`src/rtl/ram_arbiter_pkg.sv`:
```
// Shared defaults and types for the two-port RAM arbiter.
package ram_arbiter_pkg;

    localparam int DATA_WIDTH_DEF = 8;
    localparam int ADDR_WIDTH_DEF = 2;
    localparam int CNT_WIDTH_DEF  = 16;

    typedef enum logic {
        REQ0 = 1'b0,
        REQ1 = 1'b1
    } req_idx_t;

endpackage

```
`src/rtl/rr_arbiter2.sv`:
```
// Two-input round-robin grant logic with its priority pointer.
module rr_arbiter2
    import ram_arbiter_pkg::*;
(
    input  logic clk,
    input  logic rst_n,
    input  logic valid0,
    input  logic valid1,
    output logic grant0,
    output logic grant1
);

    req_idx_t prio;

    // Grants are forced low while reset is held so ready stays quiet.
    assign grant0 = rst_n & valid0 & (~valid1 | (prio == REQ0));
    assign grant1 = rst_n & valid1 & (~valid0 | (prio == REQ1));

    always_ff @(posedge clk or negedge rst_n) begin
        if (!rst_n) begin
            prio <= REQ0;
        end else if (grant0) begin
            prio <= REQ1;
        end else if (grant1) begin
            prio <= REQ0;
        end
    end

endmodule

```
`src/rtl/ram_port_arbiter.sv`:
```
// Two requesters sharing one external single-port RAM, round-robin arbitrated.
module ram_port_arbiter
    import ram_arbiter_pkg::*;
#(
    parameter int DATA_WIDTH = DATA_WIDTH_DEF,
    parameter int ADDR_WIDTH = ADDR_WIDTH_DEF,
    parameter int CNT_WIDTH  = CNT_WIDTH_DEF
) (
    input  logic                  clk,
    input  logic                  rst_n,
    input  logic                  req0_valid,
    output logic                  req0_ready,
    input  logic                  req0_we,
    input  logic [ADDR_WIDTH-1:0] req0_addr,
    input  logic [DATA_WIDTH-1:0] req0_wdata,
    output logic                  rsp0_valid,
    output logic [DATA_WIDTH-1:0] rsp0_data,
    input  logic                  req1_valid,
    output logic                  req1_ready,
    input  logic                  req1_we,
    input  logic [ADDR_WIDTH-1:0] req1_addr,
    input  logic [DATA_WIDTH-1:0] req1_wdata,
    output logic                  rsp1_valid,
    output logic [DATA_WIDTH-1:0] rsp1_data,
    output logic                  mem_en,
    output logic                  mem_we,
    output logic [ADDR_WIDTH-1:0] mem_addr,
    output logic [DATA_WIDTH-1:0] mem_wdata,
    input  logic [DATA_WIDTH-1:0] mem_rdata,
    output logic [CNT_WIDTH-1:0]  grant_cnt0,
    output logic [CNT_WIDTH-1:0]  grant_cnt1
);

    logic     grant0;
    logic     grant1;
    logic     accept;
    logic     rsp_pend;
    req_idx_t rsp_owner;

    rr_arbiter2 u_arb (
        .clk    (clk),
        .rst_n  (rst_n),
        .valid0 (req0_valid),
        .valid1 (req1_valid),
        .grant0 (grant0),
        .grant1 (grant1)
    );

    assign req0_ready = grant0;
    assign req1_ready = grant1;
    assign accept     = grant0 | grant1;

    always_comb begin
        mem_en    = 1'b0;
        mem_we    = 1'b0;
        mem_addr  = '0;
        mem_wdata = '0;
        if (grant0) begin
            mem_en    = 1'b1;
            mem_we    = req0_we;
            mem_addr  = req0_addr;
            mem_wdata = req0_wdata;
        end else if (grant1) begin
            mem_en    = 1'b1;
            mem_we    = req1_we;
            mem_addr  = req1_addr;
            mem_wdata = req1_wdata;
        end
    end

    // Owner tag remembers who issued the read whose data returns next cycle.
    always_ff @(posedge clk or negedge rst_n) begin
        if (!rst_n) begin
            rsp_pend  <= 1'b0;
            rsp_owner <= REQ0;
        end else begin
            rsp_pend <= accept & ~mem_we;
            if (accept) begin
                rsp_owner <= grant1 ? REQ1 : REQ0;
            end
        end
    end

    assign rsp0_valid = rsp_pend & (rsp_owner == REQ0);
    assign rsp1_valid = rsp_pend & (rsp_owner == REQ1);
    assign rsp0_data  = rsp0_valid ? mem_rdata : '0;
    assign rsp1_data  = rsp1_valid ? mem_rdata : '0;

    always_ff @(posedge clk or negedge rst_n) begin
        if (!rst_n) begin
            grant_cnt0 <= '0;
            grant_cnt1 <= '0;
        end else begin
            if (grant0) grant_cnt0 <= grant_cnt0 + 1'b1;
            if (grant1) grant_cnt1 <= grant_cnt1 + 1'b1;
        end
    end

endmodule

```
`config.mk`:
```
export PLATFORM = ihp-sg13g2
export DESIGN_NAME = ram_port_arbiter
export DESIGN_NICKNAME = d
export VERILOG_FILES = /design/src/rtl/ram_arbiter_pkg.sv /design/src/rtl/rr_arbiter2.sv /design/src/rtl/ram_port_arbiter.sv
export SDC_FILE = /design/constraint.sdc
export NUM_CORES = 1
export LEC_CHECK = 0
export BUFFER_PORTS_ARGS = -buffer_cell sg13g2_buf_2
export CAP_MARGIN = 30
export CORE_MARGIN = 20
export CORE_UTILIZATION = 47
export CTS_CLUSTER_SIZE = 7
export DETAILED_ROUTE_END_ITERATION = 12
export HOLD_SLACK_MARGIN = 0.12
export PLACE_DENSITY = 0.82
export SYNTH_ARGS = -nofsm -noshare
export SYNTH_HDL_FRONTEND = slang
export SYNTH_SLANG_ARGS = --single-unit
```
`constraint.sdc`:
```
create_clock -name clk -period 1.26 [get_ports clk]
set_input_delay 0 -clock clk [delete_from_list [all_inputs] [get_ports clk]]
set_output_delay 0 -clock clk [all_outputs]
set_load 0.05 [all_outputs]
```
# ---- After elaboration in Yosys (flattened, before gate mapping)
# Index checks and enable logic that the tools add are counted.
dict set report classes {
  addsub 2
  muxes 12
  n_bitwise 15
  reduce_logical 1
}
# op n
set ops {}
lappend ops {{$add A16 B1 Y16 const B} 2}
lappend ops {{$mux W8} 4}
lappend ops {{$and A1 B1 Y1} 7}
lappend ops {{$mux W1} 6}
lappend ops {{$not A1 Y1} 5}
lappend ops {{$mux W2} 2}
lappend ops {{$or A1 B1 Y1} 3}
lappend ops {{$reduce_bool A2 Y1} 1}
dict set report totals {
  ff_bits 35
  out_inout_bits 64
  word_cells 35
}

# ---- Logic depth before layout (Yosys ltp)
# Gate-level depths: netlist (run 1).
dict set report depth {
  word_depth 7
  ltp_mapped 5
}

# ---- Modules after synthesis
# From an unflattened synthesis (run 1), not the netlist that was laid out.
dict set report unflattened {
  cells_unflattened 178
  area_unflattened_um2 3191.1
}
# mod n_inst cells_per_inst area_per_inst_um2 seq_area_each_um2
set modules_own_cells {}
lappend modules_own_cells {ram_port_arbiter 1 170 3075.0 1665.6}
lappend modules_own_cells {rr_arbiter2 1 8 116.1 49.0}

# ---- Least setup slack after synthesis (run 1)
# OpenSTA, ideal clock, no wires.
dict set report synth_path {
  path_type {register to register}
  from {register grant_cnt1[0]}
  to {register grant_cnt1[12]}
  setup_ps 130
  arrival_time_ps 1099
  setup_slack_ps 31
  stages_incl_launch_ff 5
  period_less_slack_ps 1229
  path_cell_list {dfrbpq_1 -> nand3_1 -> nor4_2 -> nand4_1 -> xnor2_1}
}
dict set report synth_via {
  elab_chain_cells 1
}
# item line_no
set synth_lines {}
lappend synth_lines {{start, declared} ram_port_arbiter.sv:31} ;# output logic [CNT_WIDTH-1:0] grant_cnt1
lappend synth_lines {{start signal, assigned} ram_port_arbiter.sv:95} ;# if (grant1) grant_cnt1 <= grant_cnt1 + 1'b1;
lappend synth_lines {{$add A16 B1 Y16} ram_port_arbiter.sv:95}
# No other way between the ends.
# A chain may end at the register's enable or synchronous reset.

# ---- Final worst setup path (run 1)
dict set report layout_path {
  from {register u_arb.prio}
  to {register rsp_pend}
}
dict set report layout_via {
  elab_chain_cells 6
}
# item line_no
set layout_lines {}
lappend layout_lines {{start, declared} rr_arbiter2.sv:13} ;# req_idx_t prio;
lappend layout_lines {{start signal, assigned} rr_arbiter2.sv:21} ;# prio <= REQ0;
lappend layout_lines {{start signal, assigned} rr_arbiter2.sv:23} ;# prio <= REQ1;
lappend layout_lines {{start signal, assigned} rr_arbiter2.sv:25} ;# prio <= REQ0;
lappend layout_lines {{$or A1 B1 Y1 or $not A1 Y1 (tied branches)} {rr_arbiter2.sv:17, rr_arbiter2.sv:16}}
lappend layout_lines {{$and A1 B1 Y1 or $or A1 B1 Y1 (tied branches)} {rr_arbiter2.sv:17, rr_arbiter2.sv:16}}
lappend layout_lines {{$mux W1 or $and A1 B1 Y1 (tied branches)} {ram_port_arbiter.sv:63, rr_arbiter2.sv:16}}
lappend layout_lines {{$mux W1} ram_port_arbiter.sv:58} ;# if (grant0) begin
lappend layout_lines {{$not A1 Y1} ram_port_arbiter.sv:77} ;# rsp_pend <= accept & ~mem_we;
lappend layout_lines {{$and A1 B1 Y1 *} ram_port_arbiter.sv:77}
lappend layout_lines {{end signal, assigned} ram_port_arbiter.sv:77}
lappend layout_lines {{end, declared} ram_port_arbiter.sv:37} ;# logic rsp_pend;
# Every way passes the cells marked *; elsewhere a longest branch is shown, timed or not.

==> results of run 1 <==
metal layers:
layer   track usage  vias to the layer above  share of wire
Metal5            0                        -              0
Metal1            -                      851              -
Metal3       0.0997                       24           0.36
Metal4            0                        0          0.015
Metal2        0.197                      696           0.62
worst max-delay path, delay by kind of cell, from the launching register on:
kind / cells / cell delay (ns)
flip-flops: 1 / 0.22
AO/OA/AOI/OAI: 1 / 0.11
AND/OR/NAND/NOR: 3 / 0.34
buffers and inverters: 1 / 0.39
worst max path at each step:
| stage | from | to | slack (ns) |
|---|---|---|---|
| after floorplan | grant_cnt1[0] | grant_cnt1[12] | 0.03 |
| after global placement | grant_cnt1[0] | grant_cnt1[12] | 0.17 |
| after detailed placement | grant_cnt0[4] | grant_cnt0[12] | 0.12 |
| after CTS | req0_valid | rsp_pend | 0.007 |
| after global routing | grant_cnt1[0] | grant_cnt1[7] | 0.02 |
| final | u_arb.prio | rsp_pend | 0.08 |
where the power goes:
group          total (mW)  internal [mW]  switching [mW]
logic               0.853          0.274           0.579
clock network       0.525          0.273           0.252
registers            1.89           1.75           0.132
total                3.26           2.30           0.963
stage by stage:
step	instances	instance area, µm²	hold WS (ns)	utilization
after floorplan	167	3090	0.0970	-
after global placement	275	4050	0.227	0.664
after detailed placement	275	4050	0.237	0.664
after CTS	299	4370	0.257	0.718
after global routing	300	4410	0.264	0.723
final	300	4410	0.255	0.723
cell type report:
type | instances | area, µm²
Multi-Input combinational cell | 113 | 1270
Clock inverter | 5 | 27.2
Inverter | 14 | 76.2
Sequential cell | 35 | 1710
Clock buffer | 9 | 131
Fill cell | 294 | 1690
Timing Repair Buffer | 124 | 1190
registers in the layout, summed over array words and instances, names as in the netlist:
register and flops:
grant_cnt1 16, u_arb.prio 1, rsp_pend 1, grant_cnt0 16, rsp_owner 1
what timing repair did:
item,in CTS,in global routing
endpoints found under the hold margin,10,0
endpoints found under the setup margin,2,12
pin swaps,0,1
setup buffers,0,1
hold buffers,10,0
resized for setup,1,3
kinds of logic after synthesis:
logic type | share of synthesized area
flip-flops | 0.555
AND/OR/NAND/NOR | 0.210
AO/OA/AOI/OAI | 0.0475
XOR/XNOR | 0.150
buffers and inverters | 0.0364
cell usage in the layout (no fill, tap or decap):
master and instances:
a22oi_1 11, and2_1 21, and3_1 2, and4_1 2, buf_1 14, buf_2 99
buf_4 9, buf_8 1, dfrbpq_1 35, dlygate4sd3_1 10, inv_1 19, nand2_1 9
nand2_2 2, nand2b_1 1, nand3_1 14, nand4_1 8, nor2_2 2, nor2b_1 1
nor2b_2 1, nor3_1 2, nor4_2 2, o21ai_1 3, xnor2_1 24, xor2_1 8
==> results by stage, run 1 <==
Floorplanning:
- The horizontal die dimension is about 120 µm.
- The initial core utilization is 0.507.
- The chip height is between 100 and 150 µm.
- The area enclosed by the die boundary is 14700 µm².
- The I/O pin total is 98.
- After floorplanning, the core was sized to cover between 6000 and 7000 µm².
- The row count is 20.
- Across the placement rows, the number of tap cells is 0.

Logic synthesis:
- The most used flip-flop cell after synthesis is dfrbpq_1.
- The dominant cell type by area after synthesis is dfrbpq_1.
- Ranked by total cell area, the synthesized netlist is headed by dfrbpq_1 56%, xnor2_1 11%, and2_1 6.2%.
- The average instance area after synthesis is between 15 and 20 µm².
- Ranked by instance count, the synthesized netlist is headed by 35 x dfrbpq_1, 24 x xnor2_1, 21 x and2_1, 14 x inv_1, 14 x nand3_1.
- The gate count of the mapped netlist is ~170.
- Of the synthesized area, sequential elements account for 0.555.
- The area fraction of the dominant cell type after synthesis is 0.555.
- The synthesized cell area is just over 3000 µm².
- Synthesis instantiated 19 different standard cells from the library.
- The count of synthesis-stage warnings from yosys is 1.
- The number of nets handed over by synthesis was between 200 and 250.
- The most frequently used cell type in the post-synthesis netlist is dfrbpq_1.
- The number of flip-flops and latches in the synthesized netlist is 35.

Timing:
- The final critical path time including I/O delays and setup is ~1.2 ns.
- The hold violation total from the final report came to 0.
- The transition at the pin with the smallest max-transition slack is 0.252 ns.
- Setup repair after global routing left no endpoint under its margin.
- Static timing analysis puts the maximum clock frequency at around 840 MHz.
- The total setup violations reported at the end of the flow is 0.
- The largest clock skew in the final design is slightly below 0.005 ns.
- Across all setup checks in the final design, the least slack found is 0.0753 ns.
- Of the available clock period, the critical path in the final layout requires 0.940.
- Summed over all failing endpoints, the final setup total negative slack is 0 ns.
- The number of max-fanout violations in the final report is 0.
- The final number of max-transition violations is 0.
- The remaining max-slew budget at the tightest pin is 0.899.

Power and ir drop:
- The total power after layout is around 3.3 mW.
- The power per unit of standard cell area is 741 nW/µm².
- IR analysis of the VDD net gives a maximum drop of ~7.7 mV.
- The leakage component of the power is ~140 nW.

Worst setup path:
- For flop-to-flop paths, the worst setup slack is 0.08 ns.
- The kind of start point of the critical path is a flop.
- Traced cell by cell, the critical path runs through and2_1 -> nor2_2 -> a22oi_1 -> dlygate4sd3_1 -> and2_1.
- The library cell contributing the largest single delay on the critical path is dlygate4sd3_1.
- The endpoint identified for the worst register-to-register timing path is rsp_pend.
- The critical path is of the flop to flop type.
- The worst register-to-register path begins at u_arb.prio.
- In this design, the critical path's most frequently occurring cell is and2_1.
- The endpoint class of the critical path is a flop.
- The data arrival time of the critical path is 1.29 ns.
- The number of cells on the worst reg-to-reg path is 5.
- The largest fanout on the critical path is 6.
- The delay of the slowest cell on the worst path is ~0.4 ns.
- The worst path required time is 1.37 ns.

Detailed routing:
- For this run, design rule violations remaining after detail routing come to 0.
- In the final routing, the length of wire on Metal2 measures 4.73 mm.
- The routed design has around 7.6 mm of wire.
- For this block, the initial DRC count from the detailed router was 61.
- The detailed-route via count is 1571.
- The iteration count of the initial detailed-routing pass is 4.
- The post-detailed-route wirelength per cell is around 25 µm.
- The Metal3 wirelength from detailed routing is 2.76 mm.
- Dividing the detail-routed via count by the number of cells gives 5.24.
- After detailed routing, the Metal4 layer carries 117 µm of wire.
- The count of nets left with antenna violations once routing finished came out at 0.

Clock tree:
- TritonCTS created 9 clock buffers.
- The number of clock sinks is 35.
- The clock-pin slew on the worst setup and hold paths is about 0.04 ns.
- The H-tree was split into 3 levels.
- The cell chosen for the clock root is buf_4.
- The deepest clock path buffer count is 2.
- TritonCTS built the clock tree.
- The clock latency on the worst-skew pair is between 0.2 and 0.25 ns.

Outcome:
- The flow ran to the end, and the final reports show no timing, DRC or antenna violations.

Global route:
- The maximum number of pins on one net before global-route repair is 9.
- The via count of the first global-routing pass came to approximately 1600.
- The aggregate global routing overflow is 0.
- Across every metal layer, demand over resource in global routing totals 0.0711.
- The number of antenna violations at the first check in global routing came to 0.
- The first global-routing pass estimated about 11 mm of wire.

Hold path:
- The worst hold path begins at mem_rdata[0].
- The worst-case hold path end point is rsp1_data[0].
- The number of cells on the worst hold path is 3.
- The type of the worst min-delay path is primary input to primary output.

Placed design:
- The setup slack after placement is 0.118 ns.
- Buffers placed on the I/O ports in this run total slightly below 100.
- After legalization and detailed placement, the total HPWL measured about 6.3 mm.
- The last weighted congestion value of the routability-driven placer is 0.557.

Final layout:
- The area growth from synthesis to layout is 42.7%.
- Of the cells placed in the final design, the portion with a size suffix greater than 1 is 0.387.
- The diode insertion count for antenna repair is 0.
- The layout net count is between 300 and 400.

Run:
- Across the run, the number of max-cap violations was 0.
No activity file was read; power rests on OpenSTA's default activity.
==> run 2: changes to the inputs <==
Settings changed: CORE_MARGIN 20 to 18.
==> run 2 against run 1 <==
  * Worst hold slack worse by 0.00071 ns
  * Count of clock-buffer cells in the layout is the same
  * Sequential cell count stayed put
  * First-iteration DRC count grew 44%
  * Sequential share of layout area is 0.80 points higher
  * Worst setup slack gained 0.031 ns
  * Sequential power about the same
  * Clock power is essentially flat
  * Total power fell by 0.69%
  * Maximum frequency up 2.6%
  * Combinational power down 2.3%
  * Largest cell class unchanged
  * Highest routed layer unchanged
==> results by stage, run 2 (synthesized netlist as in run 1, its figures left out) <==
Final layout:
- After filler insertion, the fill cell instance count of the layout stands at roughly 320.
- The layout net count is approximately 330.
- The finished cells cover roughly 4300 µm².
- The area growth from synthesis to layout is 39.8%.
- In the final layout, the registers with the most flip-flops are grant_cnt0 x16, grant_cnt1 x16.
- In the layout the commonest cells are 102 x buf_2, 35 x dfrbpq_1, 24 x xnor2_1.
- The share of post-route cells with drive strength above 1 is 0.395.
- Leaving out fill and tap cells, the most frequent cell in the layout is buf_2.
- The number of antenna diodes in the final layout is 0.

Power and ir drop:
- The leakage component of the power is ~160 nW.
- The worst IR drop on VDD is 17.0 mV.
- In this run the power density over the cells is 751 nW/µm².

Worst setup path:
- The startpoint identified for the worst register-to-register timing path is grant_cnt0[0].
- The kind of start point of the critical path is a primary input.
- The worst setup path is captured at a primary output.
- The critical register-to-register path endpoint is grant_cnt0[12].
- The data arrival time of the critical path is 1.15 ns.
- The minimum setup slack among reg-to-reg paths is ~0.15 ns.
- The number of cells on the worst reg-to-reg path is 5.
- The critical path class is primary input to primary output.
- The worst path required time is ~1.3 ns.
- Along the worst path, the maximum fanout reaches 8.

Timing:
- Adding up every negative setup slack in the final design gives 0 ns.
- The slack of the critical path is approximately 0.11 ns.
- Dividing the final minimum period by the clock period gives 0.916.
- At the pin with the least slew margin, the transition time is 0.259 ns.
- The final number of max-transition violations is 0.
- The number of max-fanout violations in the final report was 0.
- The largest clock skew in the final design is between 0.004 and 0.005 ns.
- Derived from the worst setup path, the maximum achievable clock frequency is 866 MHz.
- Setup repair after global routing left no endpoint under its margin.
- The final critical path time including I/O delays and setup is between 1 and 1.5 ns.
- Setup violations remaining at the end of the flow were counted as 0.
- The hold violation total from the final report is 0.
- In this run the tightest slew margin relative to its limit is 0.897.

Clock tree:
- The CTS tree is built.
- The number of clock sinks is 35.
- The H-tree depth is 3.
- Clock tree synthesis inserted a total of 9 buffers.
- The clock latency on the worst-skew pair is roughly 0.22 ns.
- The cell chosen for the clock root is buf_4.
- In this run the deepest clock path goes through 2 buffers.

Placed design:
- OpenSTA, run right after detailed placement, puts the worst setup slack at roughly 0.14 ns.
- The HPWL reported at the end of detailed placement is 5.67 mm.
- The placed cell area is ~4000 µm².
- The last weighted congestion value of the routability-driven placer is 0.630.
- The number of I/O port buffers is 97.

Floorplanning:
- The die covers approximately 14000 µm².
- The floorplan step set the die width to between 100 and 150 µm.
- The flow inserted 0 tap cells.
- The row count is 21.
- The standard cell core area is around 6400 µm².
- The die is about 120 µm tall.
- The initial core utilization is 0.482.
- During I/O placement, the number of pins put on the boundary was slightly below 100.

Detailed routing:
- After detailed routing, the number of remaining DRC violations is 0.
- The Metal2 wire length is 3.30 mm.
- The amount of wire on Metal4 after detailed routing is a little under 80 µm.
- Before antenna repair, the detailed router went through 4 iterations.
- The routed wire length is just over 7 mm.
- The Metal3 wirelength from detailed routing is ~3.7 mm.
- The post-detailed-route wirelength per cell is 24.0 µm.
- The average vias per placed instance is 5.10.
- The final antenna-violating net count is 0.
- The first-iteration detailed-routing DRC count is 88.
- The detailed-route via count is 1500.

Global route:
- The aggregate global routing overflow is 0.
- For this run, the total global-route usage over all layers was measured as 0.0731.
- The via count of the first global-routing pass is between 1500 and 2000.
- The number of antenna violations at the first check in global routing is 0.
- The first global-routing pass estimated about 11 mm of wire.
- Entering global routing, the biggest net connects 9 pins.

Run:
- The tool flagged a number of max-cap violations equal to 0.

Hold path:
- The worst hold path terminates at rsp0_data[7].
- The number of cells on the worst hold path is 3.
- The tightest min-delay check is of the primary input to primary output type.
- The worst hold path startpoint is mem_rdata[7].

Outcome:
- The run finished with clean final reports.
[run 2: changes by cell type in the layout (fill, tap and decap cells not counted), sizes merged]
| cell | change |
|---|---|
| buf | -3 |
| dlygate4sd3 | -3 |
[run 2: per-layer routing]
metal / GRT usage / vias up / share of wire
Metal1: - / 840 / -
Metal3: 0.126 / 10 / 0.52
Metal4: 0 / 0 / 0.011
Metal5: 0 / - / 0
Metal2: 0.171 / 650 / 0.47
[run 2: layout make-up]
class,instances,area [µm²],area share
Sequential cell,35,1710,0.397
Clock buffer,9,131,0.0303
Multi-Input combinational cell,113,1260,0.293
Timing Repair Buffer,118,1100,0.256
Inverter,14,76.2,0.0176
Clock inverter,5,27.2,0.00630
[run 2: worst max-delay path by stage]
stage	startpoint	to	slack, ns	depth (start not counted)
after floorplan	grant_cnt1[0]	grant_cnt1[12]	0.03	4
after global placement	grant_cnt0[0]	grant_cnt0[15]	0.19	5
after detailed placement	grant_cnt0[0]	grant_cnt0[14]	0.14	5
after CTS	req1_valid	mem_addr[1]	0.02	8
after global routing	rst_n	mem_wdata[3]	0.006	8
final	rst_n	mem_wdata[4]	0.11	8
[run 2: metrics by stage]
step	total power, mW	util	hold slack (ns)	instances
global route	3.39	0.675	0.262	294
finish	3.24	0.675	0.254	294
floorplan	2.43	-	0.0970	167
detailed placement	2.72	0.629	0.235	272
CTS	3.27	0.671	0.256	293
global placement	2.71	0.629	0.229	272
[run 2: power by group]
group	internal [mW]	switching, mW
Sequential	1.75	0.130
Combinational	0.264	0.568
Clock	0.273	0.252
[run 2: timing repair]
item                                    CTS  global route
setup buffers                             0             1
gates resized for setup                   0             5
endpoints found under the setup margin    0            12
hold buffers                              7             0
endpoints found under the hold margin     9             0
[run 2: worst max-delay path, stage by stage]
cell and delay, ns:
buf_2 0.06, dlygate4sd3_1 0.46, nand2_2 0.12, nor2_1 0.10, buf_2 0.14, a22oi_1 0.09, inv_1 0.04, buf_2 0.15
==> run 3: changes to the inputs <==
Settings changed: BUFFER_PORTS_ARGS -buffer_cell sg13g2_buf_2 to not set, CORE_UTILIZATION 47 to 55, DONT_BUFFER_PORTS set to 1, PLACE_DENSITY 0.82 to 0.74.
==> run 3 against run 2 <==
  * The run now ends with max-fanout violations, negative setup slack unresolved
  * First-iteration DRC count is 11% higher
  * Die area is 10% lower
  * Clock skew is 0.0019 ns lower
  * Sequential share of layout area is 1.4 points higher
  * Largest power group unchanged
  * Non-clock buffer count is 42 lower
  * Total power is 1.9% higher
  * Critical path type is now flop to flop
  * Routed wire length is 9.6% higher
==> results by stage, run 3 (synthesized netlist as in run 1, its figures left out) <==
Outcome:
- The run finished, with violations left.
- The checks that failed: max-fanout violations, negative setup slack.

Floorplanning:
- The area enclosed by the die boundary is about 12000 µm².
- The initial core utilization is 0.578.
- Tap insertion was completed with 0 tapcells.
- In this run the standard cell core region covers 5340 µm².
- The floorplan has 19 rows.
- During I/O placement, the number of pins put on the boundary was a little under 100.
- The horizontal die dimension is 111 µm.
- The chip height is ~110 µm.

Worst setup path:
- Counting cells, the worst reg-to-reg path comes to 5.
- The cell family contributing the most delay on the critical path is buffers and inverters.
- In this run the worst setup path terminates at grant_cnt1[2].
- The library cell contributing the largest single delay on the critical path is dlygate4sd3_1.
- The critical path class is flop to flop.
- The worst register-to-register path ends at grant_cnt1[2].
- The worst path required time is 1.35 ns.
- Together, buffers and inverters on the worst path number 1.
- The largest fanout on the critical path is 4.
- The minimum setup slack among reg-to-reg paths is -0.0006 ns.
- The worst register-to-register path begins at u_arb.prio.
- The endpoint class of the critical path is a flop.
- Tracing the worst setup path back leads to its startpoint at u_arb.prio.
- In this run the number of cells on the critical path is 5.
- The delay of the slowest cell on the worst path is about 0.45 ns.
- Data on the critical path arrives at its endpoint at ~1.4 ns.
- The critical path goes through nor2b_2 -> nor2_1 -> dlygate4sd3_1 -> nand3_1 -> xnor2_1.
- The kind of start point of the critical path is a flop.

Global route:
- The first-pass GRT wire length is roughly 11 mm.
- The aggregate global routing overflow is 0.
- The via count of the first global-routing pass was 1469.
- The number of antenna violations at the first check in global routing is 0.
- The maximum number of pins on one net before global-route repair is 39.
- Across every metal layer, demand over resource in global routing totals 0.0830.

Final layout:
- The diode insertion count for antenna repair is 0.
- In the final design database the tool counted 283 nets.
- Of the cells placed in the final design, the portion with a size suffix greater than 1 is 0.131.
- The library cell used most frequently in the layout, excluding fill and tap cells, is buf_1.
- The final design utilization is 0.781.
- In the final layout, the registers with the most flip-flops are grant_cnt0 x16, grant_cnt1 x16.
- From synthesis to final layout, the design area changed by 35.1%.
- The fill cell total of the finished layout is between 150 and 200.
- Leaving out fill and tap cells, the most frequent cells in the layout are 47 x buf_1, 35 x dfrbpq_1, 24 x xnor2_1.

Placed design:
- The number of I/O port buffers is 0.
- Once detailed placement completed, the half-perimeter wirelength came to 5.63 mm.
- The congestion estimate from routability-driven global placement came to between 0.5 and 0.6.

Detailed routing:
- Dividing the detail-routed wire length by the instance count gives 30.7 µm.
- Once detail routing completed, the nets flagged for antenna violations numbered 0.
- The pre-antenna-repair detailed-routing pass consisted of 4 iterations.
- The detailed-route via count is 1565.
- In the routed design, unresolved DRC markers number 0.
- For this block, the routed nets add up to around 7.7 mm of wire.
- The first routing iteration left 98 violations.
- After detailed routing, the number of vias per cell comes to slightly above 6.

Timing:
- Setup violations remaining at the end of the flow were counted as 1.
- The largest clock skew in the final design is roughly 0.0029 ns.
- In this run the tightest slew margin relative to its limit is 0.865.
- For this run, the top clock speed supported by timing is 793 MHz.
- The final number of max-transition violations is 0.
- The sum of negative setup slack is -0.000590 ns.
- Setup slack on the critical path of the routed design comes to -0.000590 ns.
- The transition at the pin with the smallest max-transition slack is ~0.34 ns.
- The final critical path time including I/O delays and setup is roughly 1.3 ns.
- The hold violation total from the final report is 0.
- In the finished design, the share of the clock period the worst path needs comes to 1.00.
- The number of max-fanout violations in the final report is 1.

Hold path:
- The number of cells on the worst hold path is 5.
- In this run the worst hold path is classified as primary input to flop.

Clock tree:
- The H-tree depth is 3.
- CTS saw 35 sinks.
- The CTS tree is built.
- Clock tree synthesis inserted a total of 9 buffers.
- The clock-pin slew on the worst setup and hold paths is around 0.040 ns.
- The clock latency on the worst-skew pair is 0.22 ns.
- The cell chosen for the clock root is buf_4.
- The clock passes through at most 2 buffers.

Power and ir drop:
- For this design the ratio of total power to cell area is 792 nW/µm².
- The worst-case IR drop observed on VDD is roughly 12 mV.
- The total power after layout is around 3.3 mW.
- In this run the static leakage power is 111 nW.

Run:
- Across the run, the number of max-cap violations was 0.
[run 3: worst min-delay path by stage]
stage,start,to
after floorplan,rst_n,grant_cnt0[0]
after global placement,rst_n,grant_cnt1[1]
after detailed placement,rst_n,grant_cnt1[1]
after CTS,rst_n,grant_cnt1[1]
after global routing,rst_n,grant_cnt1[4]
final,rst_n,grant_cnt1[4]
[run 3: worst min-delay path: cells and delay by family]
kind	cells	cell delay (ns)
XOR/XNOR	1	0.05
buffers and inverters	1	0.06
AND/OR/NAND/NOR	3	0.18
[run 3: power breakdown]
part	internal [mW]	switching, mW
logic	0.288	0.668
clock network	0.273	0.264
registers	1.75	0.0574
total	2.31	0.990
[run 3: timing repair]
action | 4_1_cts | 5_1_grt
resized for setup | 2 | 4
setup buffers | 0 | 6
pin swaps | 0 | 2
hold buffers | 11 | 5
endpoints found under the hold margin | 67 | 39
endpoints found under the setup margin | 8 | 12
cloned | 0 | 0
[run 3: area by class of cell]
cell class	instances	area [µm²]	area share
clock buffer	9	131	0.0313
clock inverter	5	27.2	0.00652
inverter	14	76.2	0.0183
multi-input combinational	113	1280	0.308
sequential	35	1710	0.411
timing repair buffer	76	938	0.225
[run 3: through the flow]
stage               instance area (µm²)  setup slack [ns]  hold WS, ns  instances
detailed placement                 3620             0.134        0.115        216
global route                       4170           -0.0606        0.124        252
CTS                                3970            0.0351       -0.119        241
floorplan                          3090            0.0310       0.0970        167
finish                             4170         -0.000590        0.108        252
global placement                   3620             0.196        0.117        216
[run 3: routing by layer]
metal   wire (µm)  share of wire  vias to the layer above  track usage
Metal2       4690           0.61                      753        0.243
Metal3       2630           0.34                       56        0.108
Metal5          0              0                        -            0
Metal4        431          0.056                        0            0
Metal1          -              -                      756            -
